This design was run with modified .lib files in place of the original ASAP7 PDK's. Gate delays, capacitances and power were changed (see the excerpt below), so these are not the results of the original ASAP7. The PDK's .lef, .gds and wire RC files are unchanged.

$ cat src/rtl/snitch_icache_event_counters.sv
// snitch_icache_event_counters: nine-entry instruction-cache event counter bank with shadow readout.
// Define SNITCH_ICACHE_EVENT_OVF_IRQ_EN to add sticky per-counter overflow flags and the overflow irq.
package snitch_icache_event_pkg;
    typedef struct packed {
        logic l0_miss;
        logic l0_hit;
        logic l0_prefetch;
        logic l0_double_hit;
        logic l0_stall;
    } icache_l0_events_t;

    typedef struct packed {
        logic l1_miss;
        logic l1_hit;
        logic l1_stall;
        logic l1_handler_stall;
    } icache_l1_events_t;
endpackage

module snitch_icache_event_counters
    import snitch_icache_event_pkg::*;
#(
    parameter int unsigned NR_FETCH_PORTS = 2,
    parameter int unsigned CNT_WIDTH      = 32,
    parameter bit          SATURATE       = 1'b0,
    localparam int unsigned NUM_CNT       = 9,
    localparam int unsigned AW            = $clog2(NUM_CNT)
) (
    input  logic                                   clk_i,
    input  logic                                   rst_i,
    input  icache_l0_events_t [NR_FETCH_PORTS-1:0] l0_events_i,
    input  icache_l1_events_t                      l1_events_i,
    input  logic                                   enable_i,
    input  logic                                   clear_i,
    input  logic                                   snapshot_i,
    input  logic                                   rd_req_i,
    input  logic [AW-1:0]                          rd_addr_i,
    output logic                                   rd_valid_o,
    output logic [CNT_WIDTH-1:0]                   rd_data_o,
    output logic                                   rd_err_o,
    output logic [NUM_CNT-1:0]                     ovf_o,
    output logic                                   irq_o
);
    localparam int unsigned SW = CNT_WIDTH + 1;

    logic [CNT_WIDTH-1:0] live_q   [NUM_CNT];
    logic [CNT_WIDTH-1:0] shadow_q [NUM_CNT];
    logic [CNT_WIDTH-1:0] live_d   [NUM_CNT];
    logic [SW-1:0]        inc      [NUM_CNT];
    logic [SW-1:0]        sum      [NUM_CNT];
    logic [NUM_CNT-1:0]   carry;

    // L0 increments are the per-field popcount across ports; L1 increments are single bits.
    always_comb begin
        for (int c = 0; c < NUM_CNT; c++) inc[c] = '0;
        for (int p = 0; p < NR_FETCH_PORTS; p++) begin
            inc[0] = inc[0] + SW'(l0_events_i[p].l0_miss);
            inc[1] = inc[1] + SW'(l0_events_i[p].l0_hit);
            inc[2] = inc[2] + SW'(l0_events_i[p].l0_prefetch);
            inc[3] = inc[3] + SW'(l0_events_i[p].l0_double_hit);
            inc[4] = inc[4] + SW'(l0_events_i[p].l0_stall);
        end
        inc[5] = SW'(l1_events_i.l1_miss);
        inc[6] = SW'(l1_events_i.l1_hit);
        inc[7] = SW'(l1_events_i.l1_stall);
        inc[8] = SW'(l1_events_i.l1_handler_stall);
    end

    always_comb begin
        for (int c = 0; c < NUM_CNT; c++) begin
            sum[c]    = {1'b0, live_q[c]} + inc[c];
            carry[c]  = sum[c][CNT_WIDTH];
            live_d[c] = (SATURATE && carry[c]) ? '1 : sum[c][CNT_WIDTH-1:0];
        end
    end

    // Snapshot copies the pre-edge live values, so a same-cycle clear still lands in the shadow.
    always_ff @(posedge clk_i or posedge rst_i) begin
        if (rst_i) begin
            for (int c = 0; c < NUM_CNT; c++) begin
                live_q[c]   <= '0;
                shadow_q[c] <= '0;
            end
        end else begin
            for (int c = 0; c < NUM_CNT; c++) begin
                if (snapshot_i) shadow_q[c] <= live_q[c];
                if (clear_i) live_q[c] <= '0;
                else if (enable_i) live_q[c] <= live_d[c];
            end
        end
    end

    // Read protocol: rd_req_i is always accepted; rd_valid_o pulses exactly one cycle later with
    // the shadow value sampled at the request edge. rd_data_o holds between responses.
    always_ff @(posedge clk_i or posedge rst_i) begin
        if (rst_i) begin
            rd_valid_o <= 1'b0;
            rd_data_o  <= '0;
            rd_err_o   <= 1'b0;
        end else begin
            rd_valid_o <= rd_req_i;
            if (rd_req_i) begin
                if (rd_addr_i < AW'(NUM_CNT)) begin
                    rd_data_o <= shadow_q[rd_addr_i];
                    rd_err_o  <= 1'b0;
                end else begin
                    rd_data_o <= '0;
                    rd_err_o  <= 1'b1;
                end
            end
        end
    end

`ifdef SNITCH_ICACHE_EVENT_OVF_IRQ_EN
    logic [NUM_CNT-1:0] ovf_q;
    logic [NUM_CNT-1:0] ovf_d;
    logic               irq_q;

    assign ovf_d = ovf_q | (carry & {NUM_CNT{enable_i}});

    always_ff @(posedge clk_i or posedge rst_i) begin
        if (rst_i) begin
            ovf_q <= '0;
            irq_q <= 1'b0;
        end else if (clear_i) begin
            ovf_q <= '0;
            irq_q <= 1'b0;
        end else begin
            ovf_q <= ovf_d;
            irq_q <= |ovf_d;
        end
    end

    assign ovf_o = ovf_q;
    assign irq_o = irq_q;
`else
    assign ovf_o = '0;
    assign irq_o = 1'b0;
`endif

endmodule

$ cat config.mk
export PLATFORM = asap7
export DESIGN_NAME = snitch_icache_event_counters
export DESIGN_NICKNAME = d
export VERILOG_FILES = /design/src/rtl/snitch_icache_event_counters.sv
export SDC_FILE = /design/constraint.sdc
export NUM_CORES = 1
export LEC_CHECK = 0
export BUFFER_PORTS_ARGS = -buffer_cell BUFx2_ASAP7_75t_R
export CAP_MARGIN = 20
export CORE_UTILIZATION = 35
export CORNER = WC
export CTS_CLUSTER_DIAMETER = 20
export DETAILED_ROUTE_END_ITERATION = 12
export HOLD_SLACK_MARGIN = 10.0
export MAX_ROUTING_LAYER = M5
export PLACE_DENSITY = 0.55
export SYNTH_ARGS = -nofsm -noshare
export SYNTH_HDL_FRONTEND = slang
export SYNTH_SLANG_ARGS = --single-unit
export WC_NLDM_LIB_FILES = /design/modified/asap7sc7p5t_AO_RVT_SS_nldm_211120.lib /design/modified/asap7sc7p5t_INVBUF_RVT_SS_nldm_220122.lib /design/modified/asap7sc7p5t_OA_RVT_SS_nldm_211120.lib /design/modified/asap7sc7p5t_SIMPLE_RVT_SS_nldm_211120.lib /design/modified/asap7sc7p5t_SEQ_RVT_SS_nldm_220123.lib
$ cat constraint.sdc
# times in ps, capacitances in fF
create_clock -name clk_i -period 6790 [get_ports clk_i]
set_clock_uncertainty 20 [all_clocks]
set_input_delay 339.5 -clock clk_i [delete_from_list [all_inputs] [get_ports clk_i]]
set_output_delay 339.5 -clock clk_i [all_outputs]
set_load 2 [all_outputs]
$ cat asap7_excerpts/config.mk
# From asap7/config.mk (excerpt)
# A value set with ?= is a default, which the design's own settings replace.
export DONT_USE_CELLS          = *x1p*_ASAP7* *xp*_ASAP7*
export DONT_USE_CELLS          += SDF* ICG*
export PLACE_DENSITY ?= 0.60
export MIN_ROUTING_LAYER       ?= M2
export MIN_CLK_ROUTING_LAYER   ?= M4
export MAX_ROUTING_LAYER       ?= M7
$ cat asap7_excerpts/tech.lef
# From asap7/lef/asap7_tech_1x_201209.lef (excerpt)
LAYER M2
  TYPE ROUTING ;
  DIRECTION HORIZONTAL ;
  WIDTH 0.018 ;
  PITCH 0.045 0.036 ;
END M2
LAYER M3
  TYPE ROUTING ;
  DIRECTION VERTICAL ;
  PITCH 0.036 ;
  WIDTH 0.018 ;
END M3
LAYER M4
  TYPE ROUTING ;
  DIRECTION HORIZONTAL ;
  PITCH 0.048 ;
  WIDTH 0.024 ;
END M4
LAYER M5
  TYPE ROUTING ;
  DIRECTION VERTICAL ;
  PITCH 0.048 ;
  WIDTH 0.024 ;
END M5
LAYER M6
  TYPE ROUTING ;
  DIRECTION HORIZONTAL ;
  PITCH 0.064 ;
  WIDTH 0.032 ;
END M6
LAYER M7
  TYPE ROUTING ;
  DIRECTION VERTICAL ;
  PITCH 0.064 ;
  WIDTH 0.032 ;
  TYPE ROUTING ;
  DIRECTION VERTICAL ;
END M7
# From asap7/lef/asap7sc7p5t_28_R_1x_220121a.lef (excerpt)
SITE asap7sc7p5t
  CLASS CORE ;
  SIZE 0.054 BY 0.270 ;
END asap7sc7p5t
$ cat asap7_excerpts/setRC.tcl
# From asap7/setRC.tcl (excerpt)
# kohm/um and fF/um, for estimates until the routed wires are extracted.
set_layer_rc -layer M2 -resistance 4.62311E-02 -capacitance 1.84542E-01
set_layer_rc -layer M3 -resistance 3.63251E-02 -capacitance 1.53955E-01
set_layer_rc -layer M4 -resistance 2.03083E-02 -capacitance 1.89434E-01
set_layer_rc -layer M5 -resistance 1.93005E-02 -capacitance 1.71593E-01
set_layer_rc -layer M6 -resistance 1.18619E-02 -capacitance 1.76146E-01
set_layer_rc -layer M7 -resistance 1.25311E-02 -capacitance 1.47030E-01
set_wire_rc -signal -resistance 3.23151E-02 -capacitance 1.73323E-01
set_wire_rc -clock -resistance 5.13971E-02 -capacitance 1.44549E-01
$ cat asap7_excerpts/modified/cells.lib
/* modified .lib (not the original values) */
/* An excerpt, not the whole library; the values are the modified ones that the flow read. It holds,
   for a selection of cell families, the type with the most total area after synthesis (run 1). Some
   cells of the worst setup path after synthesis (run 1) are included. Delay tables are given for
   some arcs of that path, cut to the rows and columns near its slews and loads. Of an arc's
   conditions, only those that set its delay on the path are kept. The other tables are samples, cut
   to their first index points. Units and nominal conditions, the same in each file, are given once.
   Other cells, attributes and tables are omitted. */
/* /design/modified/asap7sc7p5t_AO_RVT_SS_nldm_211120.lib (modified) */
library (asap7sc7p5t_AO_RVT_SS_nldm_211120) {
  delay_model : table_lookup;
  capacitive_load_unit (1,ff);
  leakage_power_unit : "1pW";
  time_unit : "1ps";
  voltage_unit : "1V";
  nom_voltage : 0.63;
  lu_table_template (delay_template_7x7_x1) {
    variable_1 : input_net_transition;
    variable_2 : total_output_net_capacitance;
  }
  cell (AO21x1_ASAP7_75t_R) {
    area : 0.08748;
    leakage_power () {
      value : 1771.08;
    }
    pin (Y) {
      direction : output;
      function : "(A1 * A2) + (B)";
      timing () {
        related_pin : "A1";
        timing_sense : positive_unate;
        timing_type : combinational;
        cell_rise (delay_template_7x7_x1) {
          index_1 ("5, 10, 20");
          index_2 ("0.72, 1.44");
          values ( \
            "20.6055, 24.9903", \
            "21.66, 26.0473", \
            "23.6994, 28.0581" \
          );
        }
      }
    }
    pin (A1) {
      direction : input;
      capacitance : 0.40646;
    }
    pin (A2) {
      direction : input;
      capacitance : 0.417319;
    }
    pin (B) {
      direction : input;
      capacitance : 0.418021;
    }
  }
}
/* /design/modified/asap7sc7p5t_INVBUF_RVT_SS_nldm_220122.lib (modified) */
library (asap7sc7p5t_INVBUF_RVT_SS_nldm_211120) {
  lu_table_template (delay_template_7x7_x1) {
    variable_1 : input_net_transition;
    variable_2 : total_output_net_capacitance;
  }
  power_lut_template (power_template_7x7_x1) {
    variable_1 : input_transition_time;
    variable_2 : total_output_net_capacitance;
  }
  cell (BUFx2_ASAP7_75t_R) {
    area : 0.0729;
    leakage_power () {
      value : 4318.71;
    }
    pin (Y) {
      direction : output;
      function : "A";
      timing () {
        related_pin : "A";
        timing_sense : positive_unate;
        timing_type : combinational;
        cell_rise (delay_template_7x7_x1) {
          index_1 ("5, 10");
          index_2 ("1.44, 2.88, 5.76");
          values ( \
            "15.1324, 18.417, 24.4065", \
            "16.3086, 19.6079, 25.5358" \
          );
        }
      }
      internal_power () {
        related_pin : "A";
        rise_power (power_template_7x7_x1) {
          index_1 ("5, 10, 20");
          index_2 ("1.44, 2.88");
          values ( \
            "0.151997, 0.15892", \
            "0.149896, 0.156587", \
            "0.145272, 0.150942" \
          );
        }
      }
    }
    pin (A) {
      direction : input;
      capacitance : 0.5065;
    }
  }
  cell (INVx1_ASAP7_75t_R) {
    area : 0.04374;
    leakage_power () {
      value : 1166.81;
    }
    pin (Y) {
      direction : output;
      function : "!A";
      timing () {
        related_pin : "A";
        timing_sense : negative_unate;
        timing_type : combinational;
        cell_fall (delay_template_7x7_x1) {
          index_1 ("5, 10, 20, 40, 80");
          index_2 ("0.72, 1.44, 2.88");
          values ( \
            "7.77674, 11.1741, 17.8656", \
            "9.63696, 12.936, 19.6909", \
            "12.7884, 16.5727, 23.2884", \
            "17.2444, 22.5922, 30.6472", \
            "23.2556, 30.9647, 42.2667" \
          );
        }
      }
    }
    pin (A) {
      direction : input;
      capacitance : 0.503526;
    }
  }
}
/* /design/modified/asap7sc7p5t_OA_RVT_SS_nldm_211120.lib (modified) */
library (asap7sc7p5t_OA_RVT_SS_nldm_211120) {
  lu_table_template (delay_template_7x7_x1) {
    variable_1 : input_net_transition;
    variable_2 : total_output_net_capacitance;
  }
  cell (OA21x2_ASAP7_75t_R) {
    area : 0.10206;
    leakage_power () {
      value : 5141.1;
    }
    pin (Y) {
      direction : output;
      function : "(A1 * B) + (A2 * B)";
      timing () {
        related_pin : "A1";
        timing_sense : positive_unate;
        timing_type : combinational;
        cell_rise (delay_template_7x7_x1) {
          index_1 ("5, 10");
          index_2 ("1.44, 2.88, 5.76");
          values ( \
            "19.3263, 23.0397, 29.521", \
            "20.3062, 24.0247, 30.5082" \
          );
        }
      }
    }
    pin (A1) {
      direction : input;
      capacitance : 0.348843;
    }
    pin (A2) {
      direction : input;
      capacitance : 0.369188;
    }
    pin (B) {
      direction : input;
      capacitance : 0.361493;
    }
  }
}
/* /design/modified/asap7sc7p5t_SIMPLE_RVT_SS_nldm_211120.lib (modified) */
library (asap7sc7p5t_SIMPLE_RVT_SS_nldm_211120) {
  lu_table_template (delay_template_7x7_x1) {
    variable_1 : input_net_transition;
    variable_2 : total_output_net_capacitance;
  }
  power_lut_template (power_template_7x7_x1) {
    variable_1 : input_transition_time;
    variable_2 : total_output_net_capacitance;
  }
  cell (AND2x2_ASAP7_75t_R) {
    area : 0.08748;
    leakage_power () {
      value : 2732.74;
    }
    pin (Y) {
      direction : output;
      function : "(A * B)";
      timing () {
        related_pin : "B";
        timing_sense : positive_unate;
        timing_type : combinational;
        cell_rise (delay_template_7x7_x1) {
          index_1 ("5, 10");
          index_2 ("1.44, 2.88");
          values ( \
            "20.7179, 24.9242", \
            "21.9352, 26.14" \
          );
        }
      }
    }
    pin (A) {
      direction : input;
      capacitance : 0.375897;
    }
    pin (B) {
      direction : input;
      capacitance : 0.411926;
    }
  }
  cell (FAx1_ASAP7_75t_R) {
    area : 0.20412;
    leakage_power () {
      value : 5431.99;
    }
    pin (CON) {
      direction : output;
      function : "(!A * !B) + (!A * !CI) + (!B * !CI)";
      timing () {
        related_pin : "B";
        timing_sense : negative_unate;
        timing_type : combinational;
        when : "(!A * CI)";
        cell_rise (delay_template_7x7_x1) {
          index_1 ("5, 10, 20, 40");
          index_2 ("1.44, 2.88, 5.76");
          values ( \
            "29.4852, 42.7912, 69.1762", \
            "30.3183, 43.6979, 70.1209", \
            "32.2866, 45.9234, 72.2909", \
            "36.6009, 50.047, 76.5706" \
          );
        }
      }
    }
    pin (SN) {
      direction : output;
      function : "(A * B * !CI) + (A * !B * CI) + (!A * B * CI) + (!A * !B * !CI)";
    }
    pin (A) {
      direction : input;
      capacitance : 1.61416;
    }
    pin (B) {
      direction : input;
      capacitance : 1.76618;
    }
    pin (CI) {
      direction : input;
      capacitance : 1.34026;
    }
  }
  cell (NAND2x1_ASAP7_75t_R) {
    area : 0.08748;
    leakage_power () {
      value : 2335.57;
    }
    pin (Y) {
      direction : output;
      function : "(!A) + (!B)";
      timing () {
        related_pin : "A";
        timing_sense : negative_unate;
        timing_type : combinational;
        cell_rise (delay_template_7x7_x1) {
          index_1 ("5, 10, 20");
          index_2 ("0.72, 1.44, 2.88");
          values ( \
            "15.5491, 20.4795, 30.1325", \
            "17.257, 22.2298, 31.9229", \
            "20.9319, 25.8744, 35.5679" \
          );
        }
      }
      internal_power () {
        related_pin : "B";
        rise_power (power_template_7x7_x1) {
          index_1 ("5, 10, 20");
          index_2 ("0.72, 1.44");
          values ( \
            "0.182704, 0.188419", \
            "0.1752, 0.182356", \
            "0.169374, 0.173233" \
          );
        }
      }
    }
    pin (A) {
      direction : input;
      capacitance : 0.591935;
    }
    pin (B) {
      direction : input;
      capacitance : 0.591644;
    }
  }
  cell (NOR2x1_ASAP7_75t_R) {
    area : 0.08748;
    leakage_power () {
      value : 2380.45;
    }
    pin (Y) {
      direction : output;
      function : "(!A * !B)";
      timing () {
        related_pin : "A";
        timing_sense : negative_unate;
        timing_type : combinational;
        cell_rise (delay_template_7x7_x1) {
          index_1 ("5, 10, 20");
          index_2 ("0.72, 1.44");
          values ( \
            "10.7374, 14.318", \
            "11.9941, 15.6013", \
            "14.1697, 17.8038" \
          );
        }
      }
    }
    pin (A) {
      direction : input;
      capacitance : 0.902597;
    }
    pin (B) {
      direction : input;
      capacitance : 0.917428;
    }
  }
  cell (OR3x1_ASAP7_75t_R) {
    area : 0.08748;
    leakage_power () {
      value : 1550.24;
    }
    pin (Y) {
      direction : output;
      function : "(A) + (B) + (C)";
    }
    pin (A) {
      direction : input;
      capacitance : 0.505245;
    }
    pin (B) {
      direction : input;
      capacitance : 0.470031;
    }
    pin (C) {
      direction : input;
      capacitance : 0.47051;
    }
  }
  cell (OR4x1_ASAP7_75t_R) {
    area : 0.10206;
    pin (Y) {
      direction : output;
      function : "(A) + (B) + (C) + (D)";
      timing () {
        related_pin : "D";
        timing_sense : positive_unate;
        timing_type : combinational;
        cell_fall (delay_template_7x7_x1) {
          index_1 ("40, 80");
          index_2 ("1.44, 2.88");
          values ( \
            "77.5232, 88.8208", \
            "83.7534, 95.0923" \
          );
        }
      }
    }
    pin (A) {
      direction : input;
      capacitance : 0.509669;
    }
    pin (B) {
      direction : input;
      capacitance : 0.46909;
    }
    pin (C) {
      direction : input;
      capacitance : 0.465385;
    }
    pin (D) {
      direction : input;
      capacitance : 0.48295;
    }
  }
  cell (TIEHIx1_ASAP7_75t_R) {
    area : 0.04374;
    leakage_power () {
      value : 1.78306;
    }
    pin (H) {
      direction : output;
      function : "1";
    }
  }
  cell (XOR2x2_ASAP7_75t_R) {
    area : 0.16038;
    leakage_power () {
      value : 7438.86;
    }
    pin (Y) {
      direction : output;
      function : "(A * !B) + (!A * B)";
      timing () {
        related_pin : "B";
        timing_sense : negative_unate;
        timing_type : combinational;
        when : "A";
        cell_rise (delay_template_7x7_x1) {
          index_1 ("20, 40, 80");
          index_2 ("1.44, 2.88");
          values ( \
            "36.2384, 40.3069", \
            "40.7546, 44.8119", \
            "47.4898, 51.5369" \
          );
        }
      }
    }
    pin (A) {
      direction : input;
      capacitance : 0.635441;
    }
    pin (B) {
      direction : input;
      capacitance : 0.675867;
    }
  }
}
/* /design/modified/asap7sc7p5t_SEQ_RVT_SS_nldm_220123.lib (modified) */
library (asap7sc7p5t_SEQ_RVT_SS_nldm_220123) {
  lu_table_template (delay_template_7x7) {
    variable_1 : input_net_transition;
    variable_2 : total_output_net_capacitance;
  }
  power_lut_template (passive_power_template_7x1) {
    variable_1 : input_transition_time;
  }
  cell (DFFASRHQNx1_ASAP7_75t_R) {
    area : 0.37908;
    leakage_power () {
      value : 6647.29;
    }
    pin (QN) {
      direction : output;
      function : "IQN";
      timing () {
        related_pin : "CLK";
        timing_sense : non_unate;
        timing_type : rising_edge;
        cell_rise (delay_template_7x7) {
          index_1 ("5, 10");
          index_2 ("0.72, 1.44");
          values ( \
            "55.0501, 60.9856", \
            "56.3948, 62.341" \
          );
        }
      }
    }
    pin (CLK) {
      direction : input;
      capacitance : 0.334166;
      internal_power () {
        when : "(!D * !RESETN * !SETN * !QN)";
        rise_power (passive_power_template_7x1) {
          index_1 ("5, 10, 20");
          values ( \
            "0.17406, 0.172771, 0.170729" \
          );
        }
      }
    }
    pin (D) {
      direction : input;
      capacitance : 0.406414;
    }
    pin (RESETN) {
      direction : input;
      capacitance : 0.542099;
    }
    pin (SETN) {
      direction : input;
      capacitance : 0.790336;
    }
    ff (IQN,IQNN) {
      clear : "!SETN";
      clocked_on : "CLK";
      next_state : "!D";
      preset : "!RESETN";
    }
  }
}
Results with the modified .lib:
# Cells and area after synthesis (run 1), for the excerpt's cell types
# synth_cells_by_type
cell	n	total_area_um2
DFFASRHQNx1	610	231.239
NAND2x1	491	42.953
BUFx2	496	36.158
OA21x2	331	33.782
INVx1	414	18.108
XOR2x2	105	16.840
OR3x1	160	13.997
AND2x2	140	12.247
OR4x1	99	10.104
AO21x1	61	5.336
NOR2x1	27	2.362
FAx1	5	1.021
TIEHIx1	1	0.044
other types (15)	498	55.389
total	3438	479.580

# Worst setup path after synthesis (run 1), arc by arc
# OpenSTA, ideal clock, no wires.
# synth_launch
path_type	input to register
port_arrival_ps	339.5
# synth_arcs
cell	arc	edge_in_out	input_transition_ps	fanout	output_load_fF	cell_delay_ps
INVx1	A -> Y	rise -> fall	0.0	1	1.77	10.9
FAx1	B -> CON	fall -> rise	19.0	4	1.89	36.3
INVx1	A -> Y	rise -> fall	62.4	2	0.87	22.0
OR5x1	B -> Y	fall -> fall	22.9	7	3.40	98.7
OR4x1	A -> Y	fall -> fall	60.3	9	4.25	97.3
OR4x1	D -> Y	fall -> fall	64.4	3	1.68	83.3
XOR2x2	B -> Y	fall -> rise	36.9	1	0.41	37.1
AND2x2	B -> Y	rise -> rise	9.0	1	0.41	18.7
# synth_capture
arrival_ps	743.8
t_required_ps	6746.2
path_slack_ps	6002.4

Results with the modified .lib:
==> metrics.txt, run 1 <==
run status finished clean; Setup Total Neg Slack 0 ps; number of instances in the placed design 3981; number of inserted diodes 0; placed wire-length estimate after detailed placement 6.56 mm; pin count of the biggest net entering global routing 163; Setup Buffers After CTS 0; buffering stage count on the worst path with inverters included 2; number of global-route vias before repair 25050; fraction of final layout cells with drive strength greater than 1 between 20 and 30%; worst-path fanout max 14; cell types occupying the most area after synthesis DFFASRHQNx1_ASAP7_75t_R (48%), NAND2x1_ASAP7_75t_R (9.0%), BUFx2_ASAP7_75t_R (7.5%); clock buffer count from CTS 36; wire length of the first global-routing pass 14.8 mm; via-per-instance ratio 7.15; post-place setup slack 5832 ps; worst-skew pair later-pin latency 83 ps; Clock Tree Root BUFx8_ASAP7_75t_R; Max rail drop VDD 0.000238 V; unrepaired setup endpoints after global routing no; number of standard cells after synthesis roughly 3400; endpoint type of the worst setup path flip-flop; first drt pass iteration count 4; global route total overflow 0; Worst Setup Slack, final a little under 6000 ps; Final Non-Filler Cells 4044; H-Tree Depth 2; Req. time, crit path 6824 ps; data arrival at the endpoint of the critical path 914 ps; headroom to the max-slew limit 6.84%; maximum number of buffers from clock root to sink 3; crit-path cells BUFx2 -> NOR2x1 -> BUFx2 -> OR5x1 -> OR5x1 -> OR5x1 -> XOR2x2 -> AND2x2; I/O pins between 60 and 70; ratio of final minimum period to clock period approximately an eighth; number of hold buffers added after cts 0; WS Path Type input pin to flip-flop; area growth from synthesis to final layout 4.52%; number of placement rows around 140; routed wire length per instance 2.42 um; flop and latch count out of synthesis 610; Crit-path slowest cell OR5x1_ASAP7_75t_R; part of the Yosys area used for sequential elements 48.2%; Avg Cell Area, Syn roughly 0.14 um^2; fraction of synthesized cell area taken by the top area cell type 48.2%; delay contributed by the slowest stage of the critical path 158 ps; cell family contributing the most delay on the critical path simple AND/OR/NAND/NOR gates; die width around 39 um; final weighted congestion of routability-driven global placement around 0.6; most frequent cell on the critical path OR5x1_ASAP7_75t_R; number of max-cap violations 0; Final Util a little under two fifths; First DRT Iteration DRCs 759; drt drc 0; vertical die dimension 39.0 um; total power per unit cell area 275 nW/um^2; Min-Delay Path Class flip-flop to flip-flop; final hold slack 45.0 ps; Final Max Slew Viols 0; minimum clock period after layout about 880 ps; final setup violation count 0; actual transition at the worst max-transition pin 298 ps; startpoint kind of the worst setup timing path input pin; nets 3707; Fillers 6614; cts repair resizes 0; total vias in the final route 28924; Yosys cell types 28; yosys warns 1; Post-Synthesis Cell Area ~480 um^2; leakage component of the power 8170 nW; cell type with the highest aggregate area in the netlist DFFASRHQNx1_ASAP7_75t_R; register clock-pin slew on the reported worst setup and hold paths 13 ps; die area 1520 um^2; final-report hold violation count 0; TritonCTS clock tree done; total routing usage reported by global routing 9.90%; area inside the core boundary ~1400 um^2; count of nets left with antenna violations after detail routing 0; count of input and output buffers 57; effective utilization at floorplan approximately a third; maximum frequency from static timing analysis 1.14 GHz; clock sink count 610; Routed Wire Length a little under 10 mm
-- report_power, final --
part	leakage, nW	internal (W)	switching [W]
Combinational	5450	0.00000942	0.0000107
Sequential	2080	0.0000484	0.00000199
Clock	634	0.0000324	0.0000270
Total	8170	0.0000902	0.0000397
-- final timing paths --
kind	start	end	slack (ps)	cells past startpoint
max	clear_i	live_q[124]	5909	8
min	shadow_q[6]	rd_data_o[6]	45	2
max reg2reg	live_q[97]	live_q[124]	6159	6
min reg2reg	shadow_q[6]	rd_data_o[6]	45	2
max in group asynchronous	rst_i	live_q[224]	6079	5
min in group asynchronous	rst_i	shadow_q[124]	283	2
-- synth_stat cells, drive strengths merged --
cell type and instances:
AND3 133, OR2 54, OA21 331, OR3 160
AND2 140, OR5 40, XNOR2 24, AOI21 4
DFFASRHQN 610, NOR2 27, NAND2 491, OA222 29
AND5 1, TIELO 1, NOR3 1, OR4 99
OA211 121, AND4 1, AO21 61, XOR2 105
AO221 3, OAI21 84, INV 414, TIEHI 1
BUF 498, FA 5
-- layout by cell type (no fill, tap or decap), types with 99 or more instances in the layout --
cell / instances
OA211x2_ASAP7_75t_R: 121
TIEHIx1_ASAP7_75t_R: 610
INVx1_ASAP7_75t_R: 412
NAND2x1_ASAP7_75t_R: 491
OA21x2_ASAP7_75t_R: 331
OR3x1_ASAP7_75t_R: 160
XOR2x2_ASAP7_75t_R: 105
AND3x1_ASAP7_75t_R: 131
OR4x1_ASAP7_75t_R: 99
DFFASRHQNx1_ASAP7_75t_R: 610
AND2x2_ASAP7_75t_R: 140
-- layout make-up --
type	count	area [um^2]	share of cell area (%)
clock buffers	40	11.6	2.32
multi-input cells	1914	194	38.7
inverters	414	18.2	3.63
clock inverters	23	2.86	0.570
tie cells	620	27.1	5.41
repair buffers	82	6.43	1.28
well taps	341	9.94	1.98
flip-flops and latches	610	231	46.1
-- registers in the layout, indices dropped and copies added, names as in the netlist --
| signal | count |
|---|---|
| rd_valid_o | 1 |
| shadow_q | 288 |
| rd_data_o | 32 |
| live_q | 288 |
| rd_err_o | 1 |
-- metal layers --
metal	routed length [um]	track usage (%)	vias to the layer above
M1	-	-	10738
M2	4330	20.4	16984
M3	4660	14.6	1097
M4	608	1.09	105
M5	178	1.26	0
M6	0	-	0
M7	0	-	-
-- metrics by stage --
stage / cell area, um^2 / total power, W
after floorplan: 507 / 0.0000798
after global placement: 487 / 0.0000786
after detailed placement: 487 / 0.0000787
after CTS: 501 / 0.000139
after global routing: 501 / 0.000143
final: 501 / 0.000138
-- cell families after synthesis --
logic type      Yosys count  synth area share (%)
simple gates           1147                  21.5
buf+inv                 912                  11.4
compound gates          633                  14.4
flops                   610                  48.2
xor+xnor                129                  4.31
fa+ha+maj                 5                 0.213
other cells               2                0.0182
-- worst min-delay path: stages, from the launching register on --
cell	delay, ps
DFFASRHQNx1_ASAP7_75t_R	58
OA222x2_ASAP7_75t_R	23
INVx1_ASAP7_75t_R	8
Power figures use the tool's default switching activity.
==> run 2, diff against run 1 <==
Clock period 6790 ps to 830 ps, I/O delays scaled along.
Results with the modified .lib:
==> run 2 against run 1 <==
Effect of this change: hold slack worse by 28 ps; count of clock-buffer cells in the layout grew 4; non-clock buffer count grew 44.
==> metrics.txt, run 2 (synthesis results as in run 1) <==
registers with the most flip-flops live_q (288), shadow_q (288), rd_data_o (32); area used by sequential logic in the layout ~230 um^2; area inside the core boundary between 1000 and 1500 um^2; first drt pass iteration count 4; routed wire length per instance 2.44 um; effective utilization at floorplan 35.3%; vertical die dimension 39.0 um; maximum number of buffers from clock root to sink 3; crit-path cells OR2x2 -> OR5x1 -> OR5x1 -> OR5x1 -> XOR2x2 -> AND2x2; die area 1520 um^2; final hold slack between 15 and 20 ps; data arrival at the endpoint of the critical path 674 ps; cts repair resizes 0; Min-Delay Path Class input pin to flip-flop; count of nets left with antenna violations after detail routing 0; Max rail drop VDD between 0.0015 and 0.002 V; startpoint kind of the worst setup timing path flip-flop; ratio of final minimum period to clock period 77.2%; clock sink count 610; Req. time, crit path 863 ps; clock buffer count from CTS 37; via-per-instance ratio 7.17; unrepaired setup endpoints after global routing no; fraction of final layout cells with drive strength greater than 1 26.7%; wire length of the first global-routing pass 15.0 mm; number of inserted diodes 0; final setup violation count 0; final-report hold violation count 0; worst-skew pair later-pin latency approximately 86 ps; global route total overflow 0; endpoint type of the worst setup path flip-flop; area growth from synthesis to final layout 5.25%; total power per unit cell area 2140 nW/um^2; placed wire-length estimate after detailed placement 6.67 mm; number of max-cap violations 0; drt drc 0; total vias in the final route 29350; Final Max Slew Viols 0; run status finished clean; Crit-path slowest cell OR5x1_ASAP7_75t_R; WS Path Type flip-flop to flip-flop; Setup Total Neg Slack 0 ps; H-Tree Depth 2; worst-path fanout max 14; register clock-pin slew on the reported worst setup and hold paths approximately 17 ps; most frequent cells in the layout DFFASRHQNx1_ASAP7_75t_R (610), TIEHIx1_ASAP7_75t_R (610), NAND2x1_ASAP7_75t_R (491); I/O pins 68; First DRT Iteration DRCs 848; headroom to the max-slew limit 7.26%; TritonCTS clock tree done; Setup Buffers After CTS 0; total routing usage reported by global routing between 10% and 20%; actual transition at the worst max-transition pin 297 ps; Routed Wire Length 9.97 mm; leakage component of the power 8290 nW; final weighted congestion of routability-driven global placement 0.588; number of global-route vias before repair ~25000; nets 3752; pin count of the biggest net entering global routing between 100 and 150; minimum clock period after layout roughly 640 ps; number of placement rows 136; Clock Tree Root BUFx8_ASAP7_75t_R; delay contributed by the slowest stage of the critical path ~160 ps; count of input and output buffers 57; most frequent cell on the critical path OR5x1_ASAP7_75t_R; die width ~40 um; Fillers 6710; maximum frequency from static timing analysis 1.56 GHz; area of combinational cells with multiple inputs 194 um^2
==> run 2: cell count changes in the layout (fill, tap and decap cells not counted) <==
cell / change
INVx11_ASAP7_75t_R: +1
CKINVDCx8_ASAP7_75t_R: +1
INVx5_ASAP7_75t_R: -3
BUFx3_ASAP7_75t_R: +3
CKINVDCx5p33_ASAP7_75t_R: -1
INVx1_ASAP7_75t_R: -1
BUFx6f_ASAP7_75t_R: +1
CKINVDCx14_ASAP7_75t_R: -1
INVx4_ASAP7_75t_R: +1
BUFx2_ASAP7_75t_R: +43
INVx2_ASAP7_75t_R: +4
BUFx16f_ASAP7_75t_R: +1
INVx6_ASAP7_75t_R: -1
==> run 2: repair_timing <==
item | in CTS | in global routing
hold buffers | 43 | 0
setup endpoints to repair | 0 | 0
endpoints found under the hold margin | 195 | 0
==> run 2: metal layers <==
metal | up-vias | wire length (um) | GRT usage [%]
M4 | 101 | 645 | 1.41
M1 | 10830 | - | -
M3 | 1106 | 4730 | 14.9
M5 | 0 | 140 | 0.987
M2 | 17313 | 4450 | 20.7
M7 | - | 0 | -
M6 | 0 | 0 | -
==> run 2: final timing paths <==
| check | from | to | slack [ps] | cells after the start |
|---|---|---|---|---|
| hold / removal | l0_events_i[9] | live_q[256] | 17 | 5 |
| setup / recovery | live_q[96] | live_q[124] | 189 | 6 |
| max in group asynchronous | rst_i | live_q[160] | 583 | 7 |
| setup reg to reg | live_q[96] | live_q[124] | 189 | 6 |
| hold reg to reg | shadow_q[14] | rd_data_o[14] | 41 | 2 |
| min in group asynchronous | rst_i | live_q[135] | 19 | 6 |
==> run 2: metrics by stage <==
| stage | power (W) | instance area, um^2 | cells | setup WS (ps) | utilization [%] |
|---|---|---|---|---|---|
| floorplan | 0.000587 | 507 | 4056 | 58.8 | - |
| global placement | 0.000589 | 487 | 3982 | 178 | 35.9 |
| detailed placement | 0.000590 | 487 | 3982 | 174 | 35.9 |
| CTS | 0.00109 | 505 | 4092 | 196 | 37.2 |
| global route | 0.00113 | 505 | 4092 | 177 | 37.2 |
| finish | 0.00108 | 505 | 4092 | 189 | 37.2 |
==> run 2: layout make-up <==
type                    instances  area share, %
clock buffers                  44           2.42
tie cells                     620           5.37
well taps                     341           1.97
inverters                     414           3.63
clock inverters                23          0.474
repair buffers                126           1.92
flip-flops and latches        610           45.8
multi-input cells            1914           38.4
==> run 2: critical path: cells and delay by family (launching register included) <==
family                    cells  cell delay (ps)
xor gates and xnor gates      1               40
DFF                           1               74
and+or+nand+nor               5              468
==> run 2: power by group <==
| group | switching [W] | internal, W |
|---|---|---|
| clock network | 0.000219 | 0.000275 |
| registers | 0.0000162 | 0.000396 |
| logic | 0.0000889 | 0.0000797 |
| total | 0.000324 | 0.000750 |
==> run 3, diff against run 2 <==
Settings changed: PLACE_DENSITY 0.55 to 0.57.
Clock period 830 ps to 581 ps, I/O delays scaled along.
Results with the modified .lib:
==> run 3 against run 2 <==
Effect of this change: setup slack worse by 170 ps; largest cell class unchanged; largest power group unchanged; wire length up 0.37%; critical path type unchanged; count of clock-buffer cells in the layout up 3; critical path depth up 1.
==> metrics.txt, run 3 (synthesis results as in run 1) <==
number of max-cap violations 0; number of instances in the placed design 4003; First DRT Iteration DRCs 840; startpoint kind of the worst setup timing path flip-flop; global route total overflow 0; total power per unit cell area 3020 nW/um^2; Final Util 37.3%; Setup Total Neg Slack 0 ps; most frequent cells in the layout DFFASRHQNx1_ASAP7_75t_R (610), TIEHIx1_ASAP7_75t_R (610), NAND2x1_ASAP7_75t_R (491); final weighted congestion of routability-driven global placement 0.603; clock buffer count from CTS 36; run status finished clean; endpoint type of the worst setup path flip-flop; headroom to the max-slew limit approximately a tenth; first drt pass iteration count 5; final hold slack 12.3 ps; minimum clock period after layout 560 ps; via-per-instance ratio 7.14; routed wire length per instance 2.43 um; fraction of final layout cells with drive strength greater than 1 approximately 27%; die area 1520 um^2; number of placement rows between 100 and 150; wire length of the first global-routing pass between 10 and 15 mm; clock sink count 610; I/O pins 68; pin count of the biggest net entering global routing around 110; drt drc 0; worst-path fanout max 9; nets approximately 3800; Clock Tree Root BUFx8_ASAP7_75t_R; Final Non-Filler Cells between 4000 and 5000; unrepaired setup endpoints after global routing no; die width 39.0 um; Req. time, crit path 613 ps; length of routed wiring on M2 4.34 mm; worst-skew pair later-pin latency 82 ps; data arrival at the endpoint of the critical path about 590 ps; overall power of the completed layout 0.00153 W; effective utilization at floorplan 35.3%; Routed Wire Length about 10 mm; count of nets left with antenna violations after detail routing 0; register clock-pin slew on the reported worst setup and hold paths 13 ps; maximum frequency from static timing analysis 1.79 GHz; WS Path Type flip-flop to flip-flop; area growth from synthesis to final layout 5.69%; Final Max Slew Viols 0; final-report hold violation count 0; Min-Delay Path Class input pin to flip-flop; ratio of final minimum period to clock period roughly 96%; M3 routed WL ~4.9 mm; H-Tree Depth 2; maximum number of buffers from clock root to sink 3; vertical die dimension between 30 and 40 um; registers with the most flip-flops live_q (288), shadow_q (288), rd_data_o (32); final setup violation count 0; M4 layer wire length in the routed design between 500 and 600 um; number of inserted diodes 0; leakage component of the power 8400 nW; total routing usage reported by global routing 10.0%; Max rail drop VDD ~0.0018 V; number of global-route vias before repair approximately 25000; area inside the core boundary approximately 1400 um^2; count of input and output buffers 57; placed wire-length estimate after detailed placement 6.77 mm; TritonCTS clock tree done; actual transition at the worst max-transition pin 287 ps; total vias in the final route just under 30000
==> run 3: per-layer routing <==
layer,vias up,part of all wire [%],global-route usage [%]
M7,-,0,-
M6,0,0,-
M5,0,1.4,0.955
M4,101,5.9,1.21
M3,1080,49,15.4
M2,17322,43,20.0
M1,10883,-,-
==> run 3: path summary, 6_finish.rpt <==
| kind | startpoint | to | slack, ps | cells past startpoint |
|---|---|---|---|---|
| min in group asynchronous | rst_i | shadow_q[122] | 14 | 6 |
| min | enable_i | live_q[193] | 12 | 4 |
| min reg2reg | shadow_q[1] | rd_data_o[1] | 45 | 2 |
| max | live_q[128] | live_q[145] | 21 | 7 |
| max in group asynchronous | rst_i | live_q[39] | 435 | 6 |
| max reg2reg | live_q[128] | live_q[145] | 21 | 7 |
==> run 3: final cells by class <==
cell class / instances / area (um^2)
repair buffers: 155 / 12.5
inverters: 414 / 18.3
fillers: 6577 / 851
multi-input cells: 1914 / 194
clock inverters: 16 / 1.60
clock buffers: 47 / 12.2
tie cells: 620 / 27.1
well taps: 341 / 9.94
flip-flops and latches: 610 / 231
==> run 3: stage by stage <==
step	setup slack, ps	area, um^2
floorplan	2.94	507
global placement	26.4	489
detailed placement	28.7	489
CTS	18.5	507
global route	3.03	507
finish	21.1	507
==> run 3: critical path: stages, from the launching register on <==
cell	delay, ps
DFFASRHQNx1_ASAP7_75t_R	76
FAx1_ASAP7_75t_R	35
INVx1_ASAP7_75t_R	28
OR5x1_ASAP7_75t_R	106
OR5x1_ASAP7_75t_R	127
OR4x1_ASAP7_75t_R	84
XOR2x2_ASAP7_75t_R	37
AND2x2_ASAP7_75t_R	19
==> run 3: where the power goes <==
group	switching (W)	leakage, nW	internal (W)
combinational	0.000129	5690	0.000115
sequential	0.0000232	2080	0.000565
clock	0.000302	631	0.000388
==> run 3: what timing repair did <==
| item | 4_1_cts | 5_1_grt |
|---|---|---|
| hold buffers | 51 | 0 |
| setup buffers | 0 | 0 |
| endpoints found under the hold margin | 272 | 0 |
